Note: the PDK is modified. The flow below ran on ASAP7 with modified .lib files, in which the cells' delays, pin capacitances and power were randomly rescaled. The results are therefore not those of the original ASAP7. The other PDK files (.lef, .gds, wire RC) are unchanged.

--- config.mk ---
export PLATFORM = asap7
export DESIGN_NAME = mem_write_monitor
export DESIGN_NICKNAME = d
export VERILOG_FILES = /design/src/rtl/mem_write_monitor.sv
export SDC_FILE = /design/constraint.sdc
export NUM_CORES = 1
export LEC_CHECK = 0
export BC_NLDM_LIB_FILES = /design/modified/asap7sc7p5t_AO_RVT_FF_nldm_211120.lib /design/modified/asap7sc7p5t_INVBUF_RVT_FF_nldm_220122.lib /design/modified/asap7sc7p5t_OA_RVT_FF_nldm_211120.lib /design/modified/asap7sc7p5t_SIMPLE_RVT_FF_nldm_211120.lib /design/modified/asap7sc7p5t_SEQ_RVT_FF_nldm_220123.lib
export CAP_MARGIN = 20
export CORE_MARGIN = 1
export CORE_UTILIZATION = 48
export CORNER = BC
export DETAILED_ROUTE_END_ITERATION = 16
export DONT_BUFFER_PORTS = 1
export GPL_ROUTABILITY_DRIVEN = 0
export PLACE_DENSITY = 0.73
export SETUP_SLACK_MARGIN = 30.0
export SLEW_MARGIN = 40
export SYNTH_ARGS = -nofsm -noshare
export SYNTH_HDL_FRONTEND = slang
export SYNTH_SLANG_ARGS = --single-unit
export TNS_END_PERCENT = 5
--- constraint.sdc ---
# times in ps, capacitances in fF
create_clock -name clk -period 355 [get_ports clk]
set_input_delay 35.5 -clock clk [delete_from_list [all_inputs] [get_ports clk]]
set_output_delay 35.5 -clock clk [all_outputs]
set_load 2 [all_outputs]
--- src/rtl/mem_write_monitor.sv ---
// End-of-test monitor for the core's data-memory write bus: tohost pass/fail,
// cycle timeout, optional strict store checking and a console log FIFO.
module mem_write_monitor #(
  parameter int unsigned XLEN        = 32,
  parameter int unsigned TOHOST_ADDR = 32,
  parameter int unsigned TIMEOUT     = 100000,
  parameter int unsigned STRICT      = 0,
  parameter int unsigned LOG_BASE    = 96,
  parameter int unsigned LOG_SIZE    = 32,
  parameter int unsigned LOG_DEPTH   = 8
) (
  input  logic            clk,
  input  logic            reset,
  input  logic            MemWrite,
  input  logic [XLEN-1:0] DataAdr,
  input  logic [XLEN-1:0] WriteData,
  output logic            done,
  output logic            pass,
  output logic [1:0]      status,
  output logic [XLEN-1:0] fail_code,
  output logic [XLEN-1:0] fail_adr,
  output logic [31:0]     cycles,
  output logic [15:0]     stores,
  output logic            log_valid,
  output logic [XLEN-1:0] log_adr,
  output logic [XLEN-1:0] log_data,
  input  logic            log_ready,
  output logic            log_overflow
);

  localparam int unsigned     AW       = $clog2(LOG_DEPTH);
  localparam logic [XLEN-1:0] TOHOST_A = XLEN'(TOHOST_ADDR);
  localparam logic [XLEN-1:0] LBASE_A  = XLEN'(LOG_BASE);
  localparam logic [XLEN-1:0] LSIZE_A  = XLEN'(LOG_SIZE);
  localparam logic [31:0]     TO_M1    = 32'(TIMEOUT - 1);

  typedef enum logic [1:0] {
    S_RUN     = 2'b00,
    S_PASS    = 2'b01,
    S_FAIL    = 2'b10,
    S_TIMEOUT = 2'b11
  } state_t;

  state_t          state, state_nx;
  logic [XLEN-1:0] fail_code_nx, fail_adr_nx;

  logic [XLEN-1:0] mem_adr  [LOG_DEPTH];
  logic [XLEN-1:0] mem_data [LOG_DEPTH];
  logic [AW:0]     wptr, rptr;

  logic accept, hit_tohost, hit_log;
  logic empty, full, pop, push, drop;

  always_comb begin
    accept     = MemWrite && (state == S_RUN);
    hit_tohost = (DataAdr == TOHOST_A);
    // Offset compare avoids overflow of LOG_BASE+LOG_SIZE near the top of the address space.
    hit_log    = !hit_tohost && (DataAdr >= LBASE_A) && ((DataAdr - LBASE_A) < LSIZE_A);
    empty      = (wptr == rptr);
    full       = (wptr[AW] != rptr[AW]) && (wptr[AW-1:0] == rptr[AW-1:0]);
    pop        = !empty && log_ready;
    push       = accept && hit_log && (!full || pop);
    drop       = accept && hit_log && full && !pop;
  end

  always_comb begin
    state_nx     = state;
    fail_code_nx = fail_code;
    fail_adr_nx  = fail_adr;
    if (state == S_RUN) begin
      if (accept && hit_tohost) begin
        fail_adr_nx = DataAdr;
        if (WriteData == XLEN'(1)) begin
          state_nx = S_PASS;
        end else begin
          state_nx     = S_FAIL;
          fail_code_nx = WriteData;
        end
      end else if (accept && !hit_log && (STRICT != 0)) begin
        state_nx    = S_FAIL;
        fail_adr_nx = DataAdr;
      end else if ((TIMEOUT != 0) && (cycles == TO_M1)) begin
        state_nx = S_TIMEOUT;
      end
    end
  end

  always_ff @(posedge clk or negedge reset) begin
    if (!reset) begin
      state        <= S_RUN;
      fail_code    <= '0;
      fail_adr     <= '0;
      cycles       <= '0;
      stores       <= '0;
      log_overflow <= 1'b0;
      wptr         <= '0;
      rptr         <= '0;
      for (int unsigned i = 0; i < LOG_DEPTH; i++) begin
        mem_adr[i]  <= '0;
        mem_data[i] <= '0;
      end
    end else begin
      state     <= state_nx;
      fail_code <= fail_code_nx;
      fail_adr  <= fail_adr_nx;
      if (state == S_RUN)
        cycles <= cycles + 32'd1;
      if (accept && (stores != 16'hFFFF))
        stores <= stores + 16'd1;
      if (drop)
        log_overflow <= 1'b1;
      // When full, the written slot is the one being popped this same edge.
      if (push) begin
        mem_adr[wptr[AW-1:0]]  <= DataAdr;
        mem_data[wptr[AW-1:0]] <= WriteData;
        wptr                   <= wptr + 1'b1;
      end
      if (pop)
        rptr <= rptr + 1'b1;
    end
  end

  always_comb begin
    status    = state;
    done      = (state != S_RUN);
    pass      = (state == S_PASS);
    log_valid = !empty;
    log_adr   = empty ? '0 : mem_adr[rptr[AW-1:0]];
    log_data  = empty ? '0 : mem_data[rptr[AW-1:0]];
  end

endmodule

--- asap7_excerpts/config.mk ---
# Some lines of asap7/config.mk
# A value set with ?= is a default, which the design's own settings replace.
export DONT_USE_CELLS          = *x1p*_ASAP7* *xp*_ASAP7*
export DONT_USE_CELLS          += SDF* ICG*
export PLACE_DENSITY ?= 0.60
export MIN_ROUTING_LAYER       ?= M2
export MIN_CLK_ROUTING_LAYER   ?= M4
export MAX_ROUTING_LAYER       ?= M7
--- asap7_excerpts/tech.lef ---
# Some lines of asap7/lef/asap7_tech_1x_201209.lef
LAYER M1
  TYPE ROUTING ;
  DIRECTION VERTICAL ;
  PITCH 0.036 ;
  WIDTH 0.018 ;
END M1
LAYER M2
  TYPE ROUTING ;
  DIRECTION HORIZONTAL ;
  WIDTH 0.018 ;
  PITCH 0.045 0.036 ;
END M2
LAYER M3
  TYPE ROUTING ;
  DIRECTION VERTICAL ;
  PITCH 0.036 ;
  WIDTH 0.018 ;
END M3
LAYER M4
  TYPE ROUTING ;
  DIRECTION HORIZONTAL ;
  PITCH 0.048 ;
  WIDTH 0.024 ;
END M4
LAYER M5
  TYPE ROUTING ;
  DIRECTION VERTICAL ;
  PITCH 0.048 ;
  WIDTH 0.024 ;
END M5
LAYER M6
  TYPE ROUTING ;
  DIRECTION HORIZONTAL ;
  PITCH 0.064 ;
  WIDTH 0.032 ;
END M6
LAYER M7
  TYPE ROUTING ;
  DIRECTION VERTICAL ;
  PITCH 0.064 ;
  WIDTH 0.032 ;
  TYPE ROUTING ;
  DIRECTION VERTICAL ;
END M7
# Some lines of asap7/lef/asap7sc7p5t_28_R_1x_220121a.lef
SITE asap7sc7p5t
  CLASS CORE ;
  SIZE 0.054 BY 0.270 ;
END asap7sc7p5t
--- asap7_excerpts/setRC.tcl ---
# Some lines of asap7/setRC.tcl
# Resistance in kohm and capacitance in fF, per um of wire. Final timing uses extracted values instead.
set_layer_rc -layer M2 -resistance 4.62311E-02 -capacitance 1.84542E-01
set_layer_rc -layer M3 -resistance 3.63251E-02 -capacitance 1.53955E-01
set_layer_rc -layer M4 -resistance 2.03083E-02 -capacitance 1.89434E-01
set_layer_rc -layer M5 -resistance 1.93005E-02 -capacitance 1.71593E-01
set_layer_rc -layer M6 -resistance 1.18619E-02 -capacitance 1.76146E-01
set_layer_rc -layer M7 -resistance 1.25311E-02 -capacitance 1.47030E-01
set_wire_rc -signal -resistance 3.23151E-02 -capacitance 1.73323E-01
set_wire_rc -clock -resistance 5.13971E-02 -capacitance 1.44549E-01
--- asap7_excerpts/modified/cells.lib ---
/* Modified .lib (not the original ASAP7 values) */
/* Excerpt of the modified library that the flow read. Cells: for some kinds of gate, the type with
   the most instances after synthesis of run 1. It also covers part of the worst setup path after
   synthesis of run 1. Some of that path's arcs have their delay table, with only the index points
   near the path's slews and loads. Further tables are examples, with their first few index points
   only. All files have the units and conditions of the first. Other cells, attributes and tables
   are omitted. */
/* /design/modified/asap7sc7p5t_AO_RVT_FF_nldm_211120.lib (modified) */
library (asap7sc7p5t_AO_RVT_FF_nldm_211120) {
  delay_model : table_lookup;
  capacitive_load_unit (1,ff);
  leakage_power_unit : "1pW";
  time_unit : "1ps";
  voltage_unit : "1V";
  input_threshold_pct_fall : 50;
  input_threshold_pct_rise : 50;
  nom_voltage : 0.77;
  output_threshold_pct_fall : 50;
  output_threshold_pct_rise : 50;
  slew_lower_threshold_pct_fall : 10;
  slew_lower_threshold_pct_rise : 10;
  slew_upper_threshold_pct_fall : 90;
  slew_upper_threshold_pct_rise : 90;
  lu_table_template (delay_template_7x7_x1) {
    variable_1 : input_net_transition;
    variable_2 : total_output_net_capacitance;
  }
  cell (AO21x1_ASAP7_75t_R) {
    area : 0.08748;
    leakage_power () {
      value : 114.821;
    }
    pin (Y) {
      direction : output;
      function : "(A1 * A2) + (B)";
      timing () {
        related_pin : "A1";
        timing_sense : positive_unate;
        timing_type : combinational;
        cell_rise (delay_template_7x7_x1) {
          index_1 ("5, 10");
          index_2 ("0.72, 1.44, 2.88");
          values ( \
            "8.12163, 9.6199, 12.3035", \
            "8.69992, 10.2006, 12.8807" \
          );
        }
      }
    }
    pin (A1) {
      direction : input;
      capacitance : 0.669609;
    }
    pin (A2) {
      direction : input;
      capacitance : 0.684907;
    }
    pin (B) {
      direction : input;
      capacitance : 0.68522;
    }
  }
}
/* /design/modified/asap7sc7p5t_INVBUF_RVT_FF_nldm_220122.lib (modified) */
library (asap7sc7p5t_INVBUF_RVT_FF_nldm_211120) {
  lu_table_template (delay_template_7x7_x1) {
    variable_1 : input_net_transition;
    variable_2 : total_output_net_capacitance;
  }
  cell (BUFx2_ASAP7_75t_R) {
    area : 0.0729;
    leakage_power () {
      value : 85.239;
    }
    pin (Y) {
      direction : output;
      function : "A";
    }
    pin (A) {
      direction : input;
      capacitance : 0.513567;
    }
  }
  cell (BUFx3_ASAP7_75t_R) {
    area : 0.08748;
    pin (Y) {
      direction : output;
      function : "A";
      timing () {
        related_pin : "A";
        timing_sense : positive_unate;
        timing_type : combinational;
        cell_fall (delay_template_7x7_x1) {
          index_1 ("5, 10, 20");
          index_2 ("5.76, 11.52");
          values ( \
            "10.2313, 13.2059", \
            "11.2284, 14.2042", \
            "13.1415, 16.1252" \
          );
        }
      }
    }
    pin (A) {
      direction : input;
      capacitance : 0.617227;
    }
  }
  cell (INVx1_ASAP7_75t_R) {
    area : 0.04374;
    leakage_power () {
      value : 33.9208;
    }
    pin (Y) {
      direction : output;
      function : "!A";
      timing () {
        related_pin : "A";
        timing_sense : negative_unate;
        timing_type : combinational;
        cell_rise (delay_template_7x7_x1) {
          index_1 ("5, 10");
          index_2 ("0.72, 1.44");
          values ( \
            "4.73622, 6.5371", \
            "6.08402, 8.07062" \
          );
        }
      }
    }
    pin (A) {
      direction : input;
      capacitance : 0.50595;
    }
  }
}
/* /design/modified/asap7sc7p5t_OA_RVT_FF_nldm_211120.lib (modified) */
library (asap7sc7p5t_OA_RVT_FF_nldm_211120) {
  lu_table_template (delay_template_7x7_x1) {
    variable_1 : input_net_transition;
    variable_2 : total_output_net_capacitance;
  }
  power_lut_template (power_template_7x7_x1) {
    variable_1 : input_transition_time;
    variable_2 : total_output_net_capacitance;
  }
  cell (OA21x2_ASAP7_75t_R) {
    area : 0.10206;
    leakage_power () {
      value : 133.784;
    }
    pin (Y) {
      direction : output;
      function : "(A1 * B) + (A2 * B)";
      timing () {
        related_pin : "A1";
        timing_sense : positive_unate;
        timing_type : combinational;
        cell_rise (delay_template_7x7_x1) {
          index_1 ("5, 10");
          index_2 ("1.44, 2.88, 5.76");
          values ( \
            "16.5691, 19.25, 23.842", \
            "18.1173, 20.7988, 25.3873" \
          );
        }
      }
      internal_power () {
        related_pin : "B";
        when : "(!A1 * A2)";
        rise_power (power_template_7x7_x1) {
          index_1 ("5, 10, 20");
          index_2 ("1.44, 2.88, 5.76");
          values ( \
            "0.216678, 0.226705, 0.237879", \
            "0.21079, 0.220152, 0.23192", \
            "0.206044, 0.212743, 0.21687" \
          );
        }
      }
    }
    pin (A1) {
      direction : input;
      capacitance : 0.630724;
    }
    pin (A2) {
      direction : input;
      capacitance : 0.66146;
    }
    pin (B) {
      direction : input;
      capacitance : 0.649047;
    }
  }
}
/* /design/modified/asap7sc7p5t_SIMPLE_RVT_FF_nldm_211120.lib (modified) */
library (asap7sc7p5t_SIMPLE_RVT_FF_nldm_250407) {
  lu_table_template (delay_template_7x7) {
    variable_1 : input_net_transition;
    variable_2 : total_output_net_capacitance;
  }
  power_lut_template (power_template_7x7) {
    variable_1 : input_transition_time;
    variable_2 : total_output_net_capacitance;
  }
  cell (AND2x2_ASAP7_75t_R) {
    area : 0.08748;
    cell_leakage_power : 148.051;
    leakage_power () {
      value : 148.051;
    }
    pin (Y) {
      direction : output;
      function : "(A * B)";
      timing () {
        related_pin : "A";
        timing_sense : positive_unate;
        timing_type : combinational;
        cell_rise (delay_template_7x7) {
          index_1 ("5, 10");
          index_2 ("1.44, 2.88, 5.76");
          values ( \
            "11.1414, 13.0492, 16.3401", \
            "11.8851, 13.791, 17.0776" \
          );
        }
      }
    }
    pin (A) {
      direction : input;
      capacitance : 0.407179;
    }
    pin (B) {
      direction : input;
      capacitance : 0.415448;
    }
  }
  cell (NAND2x1_ASAP7_75t_R) {
    area : 0.08748;
    cell_leakage_power : 70.8321;
    leakage_power () {
      value : 70.8321;
    }
    pin (Y) {
      direction : output;
      function : "(!A) + (!B)";
    }
    pin (A) {
      direction : input;
      capacitance : 1.1653;
    }
    pin (B) {
      direction : input;
      capacitance : 1.16699;
    }
  }
  cell (NAND2x2_ASAP7_75t_R) {
    area : 0.1458;
    pin (Y) {
      direction : output;
      function : "(!A) + (!B)";
      timing () {
        related_pin : "B";
        timing_sense : negative_unate;
        timing_type : combinational;
        cell_fall (delay_template_7x7) {
          index_1 ("40, 80");
          index_2 ("1.44, 2.88, 5.76, 11.52");
          values ( \
            "7.79039, 10.5659, 14.9431, 21.7243", \
            "9.05072, 12.6548, 18.5288, 27.5611" \
          );
        }
      }
    }
    pin (A) {
      direction : input;
      capacitance : 2.26702;
    }
    pin (B) {
      direction : input;
      capacitance : 2.3995;
    }
  }
  cell (NOR2x1_ASAP7_75t_R) {
    area : 0.08748;
    cell_leakage_power : 86.6998;
    leakage_power () {
      value : 86.6998;
    }
    pin (Y) {
      direction : output;
      function : "(!A * !B)";
      timing () {
        related_pin : "A";
        timing_sense : negative_unate;
        timing_type : combinational;
        cell_rise (delay_template_7x7) {
          index_1 ("5, 10");
          index_2 ("0.72, 1.44");
          values ( \
            "4.32459, 5.52863", \
            "5.10138, 6.34385" \
          );
        }
      }
    }
    pin (A) {
      direction : input;
      capacitance : 1.15481;
    }
    pin (B) {
      direction : input;
      capacitance : 1.17044;
    }
  }
  cell (OR4x1_ASAP7_75t_R) {
    area : 0.10206;
    cell_leakage_power : 73.7533;
    leakage_power () {
      value : 73.7533;
    }
    pin (Y) {
      direction : output;
      function : "(A) + (B) + (C) + (D)";
      internal_power () {
        related_pin : "D";
        rise_power (power_template_7x7) {
          index_1 ("5, 10");
          index_2 ("0.72, 1.44");
          values ( \
            "0.221724, 0.228944", \
            "0.219804, 0.227142" \
          );
        }
      }
    }
    pin (A) {
      direction : input;
      capacitance : 0.65693;
    }
    pin (B) {
      direction : input;
      capacitance : 0.613645;
    }
    pin (C) {
      direction : input;
      capacitance : 0.612334;
    }
    pin (D) {
      direction : input;
      capacitance : 0.630443;
    }
  }
  cell (OR5x1_ASAP7_75t_R) {
    area : 0.11664;
    pin (Y) {
      direction : output;
      function : "(A) + (B) + (C) + (D) + (E)";
      timing () {
        related_pin : "C";
        timing_sense : positive_unate;
        timing_type : combinational;
        cell_fall (delay_template_7x7) {
          index_1 ("10, 20");
          index_2 ("1.44, 2.88");
          values ( \
            "22.6847, 26.1363", \
            "23.8852, 27.3353" \
          );
        }
      }
      timing () {
        related_pin : "E";
        timing_sense : positive_unate;
        timing_type : combinational;
        cell_fall (delay_template_7x7) {
          index_1 ("5, 10, 20");
          index_2 ("0.72, 1.44, 2.88, 5.76");
          values ( \
            "21.1106, 23.2379, 26.6895, 32.3851", \
            "21.6704, 23.7924, 27.2513, 32.9426", \
            "22.6449, 24.7686, 28.2226, 33.9054" \
          );
        }
      }
    }
    pin (A) {
      direction : input;
      capacitance : 0.56734;
    }
    pin (B) {
      direction : input;
      capacitance : 0.522478;
    }
    pin (C) {
      direction : input;
      capacitance : 0.520474;
    }
    pin (D) {
      direction : input;
      capacitance : 0.52088;
    }
    pin (E) {
      direction : input;
      capacitance : 0.561649;
    }
  }
  cell (TIEHIx1_ASAP7_75t_R) {
    area : 0.04374;
    cell_leakage_power : 1.17619;
    leakage_power () {
      value : 1.17619;
    }
    pin (H) {
      direction : output;
      function : "1";
    }
  }
  cell (XNOR2x2_ASAP7_75t_R) {
    area : 0.16038;
    cell_leakage_power : 262.421;
    leakage_power () {
      value : 262.421;
    }
    pin (Y) {
      direction : output;
      function : "(A * B) + (!A * !B)";
      timing () {
        related_pin : "B";
        timing_sense : non_unate;
        timing_type : combinational;
        cell_rise (delay_template_7x7) {
          index_1 ("5, 10, 20");
          index_2 ("1.44, 2.88");
          values ( \
            "16.4271, 18.2683", \
            "17.6159, 19.4514", \
            "19.7497, 21.5841" \
          );
        }
      }
    }
    pin (A) {
      direction : input;
      capacitance : 0.974016;
    }
    pin (B) {
      direction : input;
      capacitance : 0.912906;
    }
  }
}
/* /design/modified/asap7sc7p5t_SEQ_RVT_FF_nldm_220123.lib (modified) */
library (asap7sc7p5t_SEQ_RVT_FF_nldm_220123) {
  lu_table_template (delay_template_7x7) {
    variable_1 : input_net_transition;
    variable_2 : total_output_net_capacitance;
  }
  power_lut_template (passive_power_template_7x1) {
    variable_1 : input_transition_time;
  }
  cell (DFFASRHQNx1_ASAP7_75t_R) {
    area : 0.37908;
    leakage_power () {
      value : 381.342;
    }
    pin (QN) {
      direction : output;
      function : "IQN";
      timing () {
        related_pin : "CLK";
        timing_sense : non_unate;
        timing_type : rising_edge;
        cell_rise (delay_template_7x7) {
          index_1 ("5, 10");
          index_2 ("2.88, 5.76, 11.52");
          values ( \
            "51.862, 62.7014, 81.14", \
            "53.5734, 64.4105, 82.8905" \
          );
        }
      }
    }
    pin (CLK) {
      direction : input;
      capacitance : 0.352206;
      internal_power () {
        when : "(!D * !RESETN * !SETN * !QN)";
        rise_power (passive_power_template_7x1) {
          index_1 ("5, 10, 20");
          values ( \
            "0.217425, 0.214279, 0.211232" \
          );
        }
      }
    }
    pin (D) {
      direction : input;
      capacitance : 0.4364;
    }
    pin (RESETN) {
      direction : input;
      capacitance : 0.562036;
    }
    pin (SETN) {
      direction : input;
      capacitance : 0.815122;
    }
    ff (IQN,IQNN) {
      clear : "!SETN";
      clocked_on : "CLK";
      next_state : "!D";
      preset : "!RESETN";
    }
  }
}
Results with the modified .lib:
Word level (Yosys, flattened, before mapping)
Cells that the tools add are included.

Add/subtract/negate cells: 5. Magnitude comparators: 5. Equal/unequal tests: 8. Muxes and demuxes: 15. Bitwise gates (word level): 3. Reductions and logical operators: 23.

Operators with widths (number): 256-bit bitwise mux (2); 32-bit 2-to-1 mux (7); 32-bit binary-select mux with 3-bit select (2); 32-bit demux with 3-bit select (1); 32-bit by 1-bit adder with 32-bit output, second input constant (1); 32-bit by 1-bit equality test with 1-bit output, second input constant (1); 32-bit by 17-bit equality test with 1-bit output, second input constant (1); 32-bit by 6-bit equality test with 1-bit output, second input constant (1); 32-bit by 7-bit >= comparator with 1-bit output, second input constant (1); 32-bit by 6-bit < comparator with 1-bit output, second input constant (1); 32-bit by 7-bit subtractor with 32-bit output, second input constant (1); 16-bit by 1-bit adder with 16-bit output, second input constant (1); 16-bit inequality test, second input constant (1); 1-bit logical AND (12); 4-bit by 1-bit adder with 4-bit output, second input constant (2); 4-bit >= comparator, second input constant (2); 3-bit inverter with 4-bit output (2); 2-bit 2-to-1 mux (3); 4-bit equality test (1); 1-bit zero test (4); 4-bit by 1-bit < comparator with 1-bit output, second input constant (1); 2-bit AND reduction (2); 2-bit nonzero test (2); 3-bit equality test (1); other kinds (6) (6).

Flip-flop bits (word level): 635. Output and inout port bits: 182. Word-level logic and storage cells: 83.

Depth between registers and ports, before layout
Gate-level depths: netlist of run 1.

Depth after elaboration: 7. Gate-level depth with buffers: 11. Mapped depth without buffers: 6.

Worst setup path before layout of run 1
Ideal clock, no wire load.

Kind: reg-to-reg. Start: reg state[0] (netlist: status[0]). End: reg cycles[29]. Arrival time: 208.7 ps. Data required time: 338.7 ps. Setup slack: 130.0 ps. Stages on the path, launching flop included: 9. Path buffers: 2. Period minus slack after synthesis: 225.0 ps. Path through: DFFASRHQNx1 > NAND2x2 > OR5x1 > BUFx3 > OR5x1 > OR5x1 > BUFx3 > OR5x1 > XNOR2x2.

Word-level cells in the longest chain between the ends: 1.

Ends and longest elaborated chain: start: declaration (line 44) `state_t state, state_nx;`; start signal: assignment (line 103) `state <= state_nx;`; 2-bit zero test (line 106) `if (state == S_RUN)`; end signal: assignment (line 107) `cycles <= cycles + 32'd1;`; end: declaration (line 22) `output logic [31:0] cycles,`.

No other way between the ends. A chain may end at the register's enable or synchronous reset.

Worst setup path after layout of run 1
Start: reg rptr[1]. End: out log_adr[27].

Word-level cells in the longest chain between the ends: 5. Elaborated cells on any way between the ends: 6. Those cells by class: eq/ne: 1; mux: 4; bitwise: 1.

Ends and longest elaborated chain: start: declaration (line 49) `logic [AW:0] wptr, rptr;`; start signal: assignment (line 119) `rptr <= rptr + 1'b1;`; 3-bit inverter with 4-bit output (not written as such) (line 128) `log_adr = empty ? '0 : mem_adr[rptr[AW-1:0]];`; 32-bit binary-select mux with 3-bit select (line 128); 32-bit 2-to-1 mux (not written as such) (2 in series) (line 128); 32-bit 2-to-1 mux (*) (line 128); end: declaration (line 25) `output logic [XLEN-1:0] log_adr,`.

Every way passes the cells marked *; elsewhere a longest branch is shown, timed or not. The select of a mux whose other input is x is not followed.

Cells and area after synthesis of run 1, for the excerpt's cell types
Cells by type: DFFASRHQNx1 (number 635, area 240.716 sq um); INVx1 (number 533, area 23.313 sq um); OA21x2 (number 331, area 33.782 sq um); OR4x1 (number 326, area 33.272 sq um); NAND2x1 (number 252, area 22.045 sq um); BUFx2 (number 244, area 17.788 sq um); NOR2x1 (number 166, area 14.522 sq um); AND2x2 (number 113, area 9.885 sq um); AO21x1 (number 83, area 7.261 sq um); BUFx3 (number 58, area 5.074 sq um); XNOR2x2 (number 44, area 7.057 sq um); OR5x1 (number 31, area 3.616 sq um); NAND2x2 (number 1, area 0.146 sq um); TIEHIx1 (number 1, area 0.044 sq um); other types (18) (number 510, area 55.856 sq um); total (number 3328, area 474.375 sq um).

Worst setup path after synthesis of run 1, arc by arc
Ideal clock, no wire load.

Kind: reg-to-reg. Clock arrival at the launching flip-flop: 0.0 ps.

Arcs: DFFASRHQNx1 (pins CLK->QN, edge in and out rise->rise, input transition 0.0 ps, fanout 4, load 4.83 fF, arc delay 57.5 ps, output arrival 57.5 ps); NAND2x2 (pins B->Y, edge in and out rise->fall, input transition 43.2 ps, fanout 6, load 5.64 fF, arc delay 15.0 ps, output arrival 72.5 ps); OR5x1 (pins D->Y, edge in and out fall->fall, input transition 20.0 ps, fanout 1, load 0.62 fF, arc delay 22.2 ps, output arrival 94.8 ps); BUFx3 (pins A->Y, edge in and out fall->fall, input transition 7.2 ps, fanout 9, load 7.89 fF, arc delay 11.8 ps, output arrival 106.5 ps); OR5x1 (pins C->Y, edge in and out fall->fall, input transition 10.0 ps, fanout 3, load 2.02 fF, arc delay 24.1 ps, output arrival 130.6 ps); OR5x1 (pins E->Y, edge in and out fall->fall, input transition 12.3 ps, fanout 5, load 2.95 fF, arc delay 27.6 ps, output arrival 158.2 ps); BUFx3 (pins A->Y, edge in and out fall->fall, input transition 15.6 ps, fanout 10, load 6.72 fF, arc delay 12.8 ps, output arrival 171.0 ps); OR5x1 (pins E->Y, edge in and out fall->fall, input transition 8.9 ps, fanout 1, load 0.83 fF, arc delay 21.9 ps, output arrival 192.9 ps); XNOR2x2 (pins B->Y, edge in and out fall->rise, input transition 8.1 ps, fanout 1, load 0.44 fF, arc delay 15.9 ps, output arrival 208.7 ps).

Arrival time: 208.7 ps. Data required time: 338.7 ps. Setup slack: 130.0 ps.

Results with the modified .lib:
==> impl_metrics.toml, run 1 <==
[pwr]
vdd_drop_max_mv = 7.823
cellLeakagePower_nw = 374.8
power-per-cell-area_mw_per_mm2 = 9623

[route]
first_pass_iters = 4
final_antenna_net_count = 0
via_count = 32740
drtIter0Drc = 888
wl_per_cell_um = 2.643
wl_um = 10930
viasPerCell = 7.922
drcViolationCount = 0

[setup_path]
cp.arrival_ps = 296
critPathMaxFanout = 82
end_kind = "primary output"
startpoint_type = "register"
rr_worst_depth = 7
rr_startpoint = "status[1]$_DFFE_PN0P_"
ff2ff_setup_slack_ps = 55
cp.required_ps = 320
r2r_end = "mem_data[170]$_DFFE_PN0P_"
critPathKind = "reg2out"

[timing]
worst_pin_slew_ps = 276.2
slew_viol_final = 0
finalSetupTns_ps = 0
hold_violations = 0
finalWorstSetupSlack_ps = 23.73
fin_crit_sh_pct = 93.31
maxSlewHeadroom_pct = 13.69
min_period_ps = 331.3
rsz0062_at_grt = "true"
skew_ps = 4.772
setup_viol = 0
fmax_mhz = 3019

[logic_synthesis]
synth_common_cells = "DFFASRHQNx1, INVx1, OA21x2"
yosys_register_bits = 635
synth_cell_type_count = 32
syn_area_sq_um = 474.4
yosys.area.top_type = "DFFASRHQNx1"
synth_seq_area_share_pct = 50.74
synthFlopType = "DFFASRHQNx1"
syn_area_per_cell_sq_um = 0.1425
yosys_warnings = 1
synth_cells = 3328
synth_top_area_share_pct = 50.74
synth.most_common_cell = "DFFASRHQNx1"
synthTopCellsByArea = "DFFASRHQNx1, OA21x2, OR4x1"
synthArstFlopShare_pct = 100.0

[hold_path]
hold-path-endpoint = "fail_code[29]$_DFFE_PN0P_"
min-delay-start = "WriteData[29]"
holdPathStages = 2
hold_class = "in2reg"

[clock_tree]
cts.sink_count = 635
clk_path_buf_depth = 3
cts_tree = "done"
cts_buffers = 34
htree_levels = 2
worstSkewPairLatency_ps = 43
root_buffer = "BUFx8"
clkTransAtPathRegs_ps = 8
cts_resized = 0

[global_route]
grt_pass1_wl_um = 16370
grt_max_degree = 281
grt_pass1_vias = 28470
grt_util_all_layers_pct = 11.38
overflow = 0

[die]
die_h_um = 33.44
io_pins = 250
initial_core_util_pct = 48.28
die_area_sq_mm = 0.001118
core-area_sq_um = 982.6
die_width_um = 33.44
num_rows = 116

[run_status]
status = "completed"

[layout]
final_net_count = 3886
fin_cells = 4133
diodes = 0
area_delta_synth_final_pct = 8.028
drive_gt1_share_pct = 25.04

[run]
drv_cap = 0

[placement]
hpwl_um = 6261
dpl.cell_count = 4000
io_buffers = 0
dp_worst_setup_slack_ps = 78.15
## routing by layer
metal	share of wire [%]	GRT usage [%]	wire [um]
M6	0	0	0
M7	0	0	0
M3	49	22.94	5318
M2	35	28.11	3819
M5	2.4	1.748	267
M4	14	3.179	1520
## state kept, by name (all words and copies together), names as in the netlist
signal and cells:
stores 16, fail_adr 32, mem_data 256, status 2
log_overflow 1, rptr 4, fail_code 32, mem_adr 256
cycles 32, wptr 4
## where the power goes
group / switching [mW] / internal [mW] / total (mW) / leakage [nW]
clock: 0.773 / 0.549 / 1.32 / 11.6
sequential: 0.0138 / 1.10 / 1.12 / 136
combinational: 1.45 / 1.04 / 2.49 / 227
total: 2.23 / 2.70 / 4.93 / 375
## layout by cell type, fill, tap and decap left out, drive strengths merged, types with 12 or more instances in the layout
master     instances
DFFASRHQN        635
TIEHI            635
INV              556
OA21             331
OR4              326
OA211            257
NAND2            253
BUF              173
NOR2             166
OR3              137
AND2             113
AO21              83
XNOR2             46
AND3              43
OR5               31
OR2               14
OAI21             13
NOR3              12
## cells by family (layout without fill, tap and decap cells)
family | after synthesis | in the layout | share of synthesized area [%]
flops | 635 | 635 | 50.74
compound gates | 690 | 690 | 15.48
simple gates | 1105 | 1105 | 22.00
other cells | 1 | 635 | 0.009221
buf+inv | 850 | 730 | 10.18
xor+xnor | 47 | 47 | 1.595
## what timing repair did
| item | CTS | global route |
|---|---|---|
| endpoints found under the setup margin | 0 | 2 |
| setup buffers | 0 | 0 |
| hold buffers | 65 | 3 |
| hold endpoints to repair | 176 | 3 |
## worst max path at each step
| stage | start | endpoint | slack (ps) | cells past startpoint |
|---|---|---|---|---|
| 3_3_place_gp | DataAdr[11] | mem_adr[125]$_DFFE_PN0P_ | 80 | 7 |
| 3_5_place_dp | DataAdr[11] | mem_data[78]$_DFFE_PN0P_ | 78 | 6 |
| 5_1_grt | rptr[1]$_DFFE_PN0P_ | log_adr[27] | 30 | 4 |
| 2_1_floorplan | status[0]$_DFFE_PN0P_ | cycles[29]$_DFFE_PN0P_ | 130 | 8 |
| 6_report | rptr[1]$_DFFE_PN0P_ | log_adr[27] | 24 | 4 |
| 4_1_cts | rptr[1]$_DFFE_PN0P_ | log_adr[29] | 59 | 5 |
## stage by stage
| step | total power [mW] | cell area (sq um) | hold WS (ps) | util [%] |
|---|---|---|---|---|
| 6_report | 4.931 | 512.5 | 3.136 | 52.15 |
| 5_1_grt | 5.125 | 512.5 | 0.4463 | 52.15 |
| 4_1_cts | 4.913 | 510.4 | 0.07349 | 51.94 |
| 3_5_place_dp | 3.576 | 493.2 | 17.06 | 50.19 |
| 3_3_place_gp | 3.569 | 492.8 | 17.12 | 50.15 |
| 2_1_floorplan | 3.243 | 502.1 | 16.57 | - |
## critical path, cell delays in order, from the launching register on
cell and delay [ps]:
DFFASRHQNx1 61, BUFx6f 14, OA211x2 75, OR3x1 14, OA211x2 29
## final cells by class
class | count | area [sq um]
Tie cell | 635 | 27.77
Inverter | 533 | 23.34
Clock inverter | 24 | 1.852
Clock buffer | 36 | 10.61
Fill cell | 4878 | 470.2
Timing Repair Buffer | 137 | 14.32
Sequential cell | 635 | 240.7
Tap cell | 291 | 8.486
Multi-Input combinational cell | 1842 | 185.4
(Power assumes the default switching activity.)
==> inputs of run 2 (changes only) <==
Clock period 355 ps to 340 ps, I/O delays scaled along.
Results with the modified .lib:
==> impl_metrics.toml, run 2 (synthesis gave the netlist of run 1 again) <==
[layout]
area_delta_synth_final_pct = 8.836
post-route-cell-area_sq_um = 516.3
reg_top3 = "mem_adr (256), mem_data (256)"
most-common-layout-cells = "DFFASRHQNx1, TIEHIx1, INVx1, OA21x2, OR4x1"
diodes = 0
nFillCells = 4930
drive_gt1_share_pct = 25.68
final_net_count = 3912
fin_cells = 4161

[timing]
finalSetupTns_ps = 0
hold_slack_ps = 1.674
fin_crit_sh_pct = 95.84
finalWorstSetupSlack_ps = 14.16
slew_viol_final = 9
hold_violations = 0
worst_pin_slew_ps = 322.2
maxSlewHeadroom_pct = -0.6839
skew_ps = 6.085
setup_viol = 0
fmax_mhz = 3069
rsz0062_at_grt = "false"
min_period_ps = 325.8

[die]
num_rows = 116
die_area_sq_mm = 0.001118
io_pins = 250
initial_core_util_pct = 48.28
die_width_um = 33.44
die_h_um = 33.44
core-area_sq_um = 982.6

[setup_path]
rr_startpoint = "wptr[0]$_DFFE_PN0P_"
ff2ff_setup_slack_ps = 37
critPathMaxFanout = 90
end_kind = "primary output"
critPathKind = "reg2out"
cp.required_ps = 306
cp-endpoint = "log_adr[12]"
startpoint_type = "register"
cp.arrival_ps = 292
rr_worst_depth = 6
r2r_end = "mem_adr[130]$_DFFE_PN0P_"
startpoint = "rptr[1]$_DFFE_PN0P_"

[run_status]
violations = "max-slew violations"
status = "complete, but fails checks"

[pwr]
combPwrFrac_pct = 50.3
power-per-cell-area_mw_per_mm2 = 10190
switching_share_pct = 45.51
p_clk_share_pct = 27.7
intPower_mw = 2.866
vdd_drop_max_mv = 8.417
p_sw_mw = 2.394
power_frac_seq_pct = 22.0
cellLeakagePower_nw = 377.8

[global_route]
grt_pass1_vias = 28660
grt_util_all_layers_pct = 11.44
grt_pass1_wl_um = 16430
grt_max_degree = 336
overflow = 0

[clock_tree]
clkTransAtPathRegs_ps = 10
cts_buffers = 35
worstSkewPairLatency_ps = 45
root_buffer = "BUFx8"
cts_resized = 0
clk_path_buf_depth = 3
cts_tree = "done"
cts.sink_count = 635
htree_levels = 2

[placement]
place_area_sq_um = 493.3
hpwl_um = 6379
dpl.cell_count = 4003
dp_worst_setup_slack_ps = 57.82
io_buffers = 0

[route]
final_antenna_net_count = 0
drcViolationCount = 0
viasPerCell = 7.919
first_pass_iters = 4
via_count = 32950
wl_um = 10970
wl_per_cell_um = 2.637
drtIter0Drc = 970

[hold_path]
hold_class = "in2async"

[run]
drv_cap = 0
-- run 2: cell types whose count changed in the layout (fill, tap and decap cells not counted), sizes merged --
cell / delta
CKINVDC: +3
INV: -3
BUF: +28
-- run 2: final cells by class --
cell class                      count  area, sq um  share of cell area [%]
Clock buffer                       39        11.17                   2.163
Sequential cell                   635        240.7                   46.62
Multi-Input combinational cell   1842        185.4                   35.90
Timing Repair Buffer              162        16.46                   3.188
Inverter                          533        23.34                   4.521
Clock inverter                     24        2.989                  0.5789
Tie cell                          635        27.77                   5.380
Tap cell                          291        8.486                   1.644
-- run 2: worst min path at each step --
stage / from / endpoint / slack (ps) / depth (start not counted)
after global routing: WriteData[9] / mem_data[201]$_DFFE_PN0P_ / 0.2 / 2
after CTS: WriteData[27] / mem_data[91]$_DFFE_PN0P_ / 0.003 / 2
after floorplan: reset / cycles[0]$_DFFE_PN0P_ / 15 / 0
final: reset / mem_data[109]$_DFFE_PN0P_ / 2 / 4
after detailed placement: reset / fail_adr[14]$_DFFE_PN0P_ / 15 / 0
after global placement: reset / fail_adr[14]$_DFFE_PN0P_ / 16 / 0
-- run 2: power by group through the flow --
stage	Clock (mW)	Combinational (mW)	Sequential [mW]
3_3_place_gp	0	2.55	1.18
3_5_place_dp	0	2.56	1.18
5_1_grt	1.54	2.74	1.16
4_1_cts	1.47	2.58	1.17
2_1_floorplan	0	2.21	1.18
6_report	1.46	2.64	1.16
-- run 2: per-layer routing --
metal  global-route usage, %  vias to the layer above  part of all wire (%)  routed length [um]
M1                         -                    11450                     -                   -
M2                     28.17                    18720                    34                3736
M3                     23.41                     2535                    50                5433
M4                     2.857                      242                    14                1510
M5                     1.766                        4                   2.6                 287
M6                         0                        0                 0.036                   4
M7                         0                        -                     0                   0
-- run 2: critical path, stage by stage, from the launching register on --
cell	delay, ps
DFFASRHQNx1	42
BUFx3	11
BUFx6f	10
OA211x2	77
OR3x1	14
OA211x2	30
-- run 2: stage by stage --
step	utilization [%]	total power, mW
2_1_floorplan	-	3.386
3_3_place_gp	50.21	3.730
3_5_place_dp	50.21	3.740
4_1_cts	52.27	5.221
5_1_grt	52.54	5.442
6_report	52.54	5.260
-- run 2: what timing repair did --
item / CTS / global route
setup endpoints to repair: 0 / 3
setup buffers: 0 / 2
hold buffers: 84 / 3
hold endpoints to repair: 165 / 3
==> inputs of run 3 (changes only) <==
Clock period 340 ps to 420 ps, I/O delays scaled along.
Results with the modified .lib:
==> impl_metrics.toml, run 3 (synthesis gave the netlist of run 1 again) <==
[pwr]
power_frac_seq_pct = 22.5
p_total_mw = 4.196
vdd_drop_max_mv = 4.658
p_sw_mw = 1.899
power-per-cell-area_mw_per_mm2 = 8233
switching_share_pct = 45.26
combPwrFrac_pct = 50.1
intPower_mw = 2.296
p_clk_share_pct = 27.4
cellLeakagePower_nw = 371.3

[clock_tree]
root_buffer = "BUFx8"
cts.sink_count = 635
htree_levels = 2
worstSkewPairLatency_ps = 43
ctsHoldBuffers = 29
cts_tree = "done"
postCtsSetupBuffers = 0
clkTransAtPathRegs_ps = 8
clk_path_buf_depth = 3
cts_buffers = 35
cts_resized = 0

[route]
first_pass_iters = 4
drtIter0Drc = 980
routed-wl-m3_um = 5334
dr_wl_m4_um = 1401
via_count = 32350
wl_um = 10780
viasPerCell = 7.928
dr.max_layer_used = "M6"
final_antenna_net_count = 0
drcViolationCount = 0
wl_m2_um = 3763
wl_per_cell_um = 2.641

[layout]
most-common-layout-cells = "DFFASRHQNx1, TIEHIx1, INVx1, OA21x2, OR4x1"
final_net_count = 3835
reg_top3 = "mem_adr (256), mem_data (256)"
area_delta_synth_final_pct = 7.432
post-route-cell-area_sq_um = 509.6
nFillCells = 4905
drive_gt1_share_pct = 24.02
diodes = 0

[setup_path]
cp_top_family = "compound AO/OA/AOI/OAI gates"
crit_chain = "BUFx6f -> BUFx16f -> OA211x2 -> OR3x1 -> OA211x2"
cp.required_ps = 378
ff2ff_setup_slack_ps = 93
critPathKind = "reg2out"
critPathBufInv = 2
crit_top_cell = "OA211x2"
slowest_delay_ps = 66
end_kind = "primary output"
startpoint_type = "register"
worst_path_max_delay_cell = "DFFASRHQNx1"
critPathMaxFanout = 70
cp.arrival_ps = 290

[timing]
fin_crit_sh_pct = 79.00
finalSetupTns_ps = 0
slew_viol_final = 0
min_period_ps = 331.8
worst_pin_slew_ps = 315.8
setup_viol = 0
hold_violations = 0
fmax_mhz = 3014
skew_ps = 3.931
maxSlewHeadroom_pct = 1.306
rsz0062_at_grt = "false"
hold_slack_ps = 2.469

[die]
num_rows = 116
die_h_um = 33.44
io_pins = 250
die_area_sq_mm = 0.001118
die_width_um = 33.44
initial_core_util_pct = 48.28
core-area_sq_um = 982.6

[global_route]
grt_pass1_vias = 28080
grt_pass1_wl_um = 16130
grt_util_all_layers_pct = 11.25
overflow = 0
grt_max_degree = 281

[hold_path]
hold_class = "in2reg"

[placement]
place_area_sq_um = 491.7
io_buffers = 0
hpwl_um = 6150

[run]
drv_cap = 0

[run_status]
status = "completed"
==> run 3: cell types whose count changed in the layout (fill, tap and decap cells not counted), sizes merged <==
cell,change
BUF,-74
CKINVDC,-1
INV,-6
==> run 3: stage by stage <==
stage               utilization [%]  setup slack [ps]  instances
floorplan                         -             195.0       3962
global placement              49.99             109.1       3982
detailed placement            50.03             105.9       3983
CTS                           51.62             89.49       4071
global route                  51.86             80.51       4080
finish                        51.86             88.20       4080
==> run 3: layer usage <==
| metal | global-route usage [%] | vias up |
|---|---|---|
| M2 | 27.61 | 18360 |
| M5 | 1.787 | 2 |
| M4 | 2.641 | 224 |
| M3 | 23.18 | 2462 |
| M1 | - | 11300 |
| M7 | 0 | - |
| M6 | 0 | 0 |
==> run 3: final timing paths <==
check / endpoint / cells past startpoint / start
worst min-delay path: fail_code[10]$_DFFE_PN0P_ / 1 / WriteData[10]
max in group asynchronous: cycles[1]$_DFFE_PN0P_ / 8 / reset
worst min register to register: mem_adr[70]$_DFFE_PN0P_ / 1 / mem_adr[70]$_DFFE_PN0P_
worst max-delay path: log_adr[31] / 5 / rptr[0]$_DFFE_PN0P_
worst max register to register: mem_data[79]$_DFFE_PN0P_ / 6 / status[1]$_DFFE_PN0P_
min in group asynchronous: fail_code[11]$_DFFE_PN0P_ / 4 / reset
==> run 3: cell type report <==
type / instances / area [sq um] / share of cell area, %
inverter: 533 / 23.34 / 4.580
timing repair buffer: 85 / 10.47 / 2.054
tap: 291 / 8.486 / 1.665
tie: 635 / 27.77 / 5.450
clock inverter: 17 / 1.968 / 0.3862
multi-input combinational: 1842 / 185.4 / 36.37
clock buffer: 42 / 11.52 / 2.260
sequential: 635 / 240.7 / 47.23
==> run 3: worst register-to-register path, stage by stage (launching register included) <==
cell and delay (ps):
DFFASRHQNx1 65, NAND3x1 14, OR4x1 23, OR5x2 46, BUFx6f 39, OR4x1 119
OA21x2 13
==> run 3: power by group through the flow <==
stage | clock (mW) | sequential [mW] | combinational, mW
5_1_grt | 1.22 | 0.942 | 2.20
4_1_cts | 1.16 | 0.944 | 2.08
6_report | 1.15 | 0.943 | 2.10
3_3_place_gp | 0 | 0.957 | 2.06
2_1_floorplan | 0 | 0.952 | 1.79
3_5_place_dp | 0 | 0.957 | 2.07
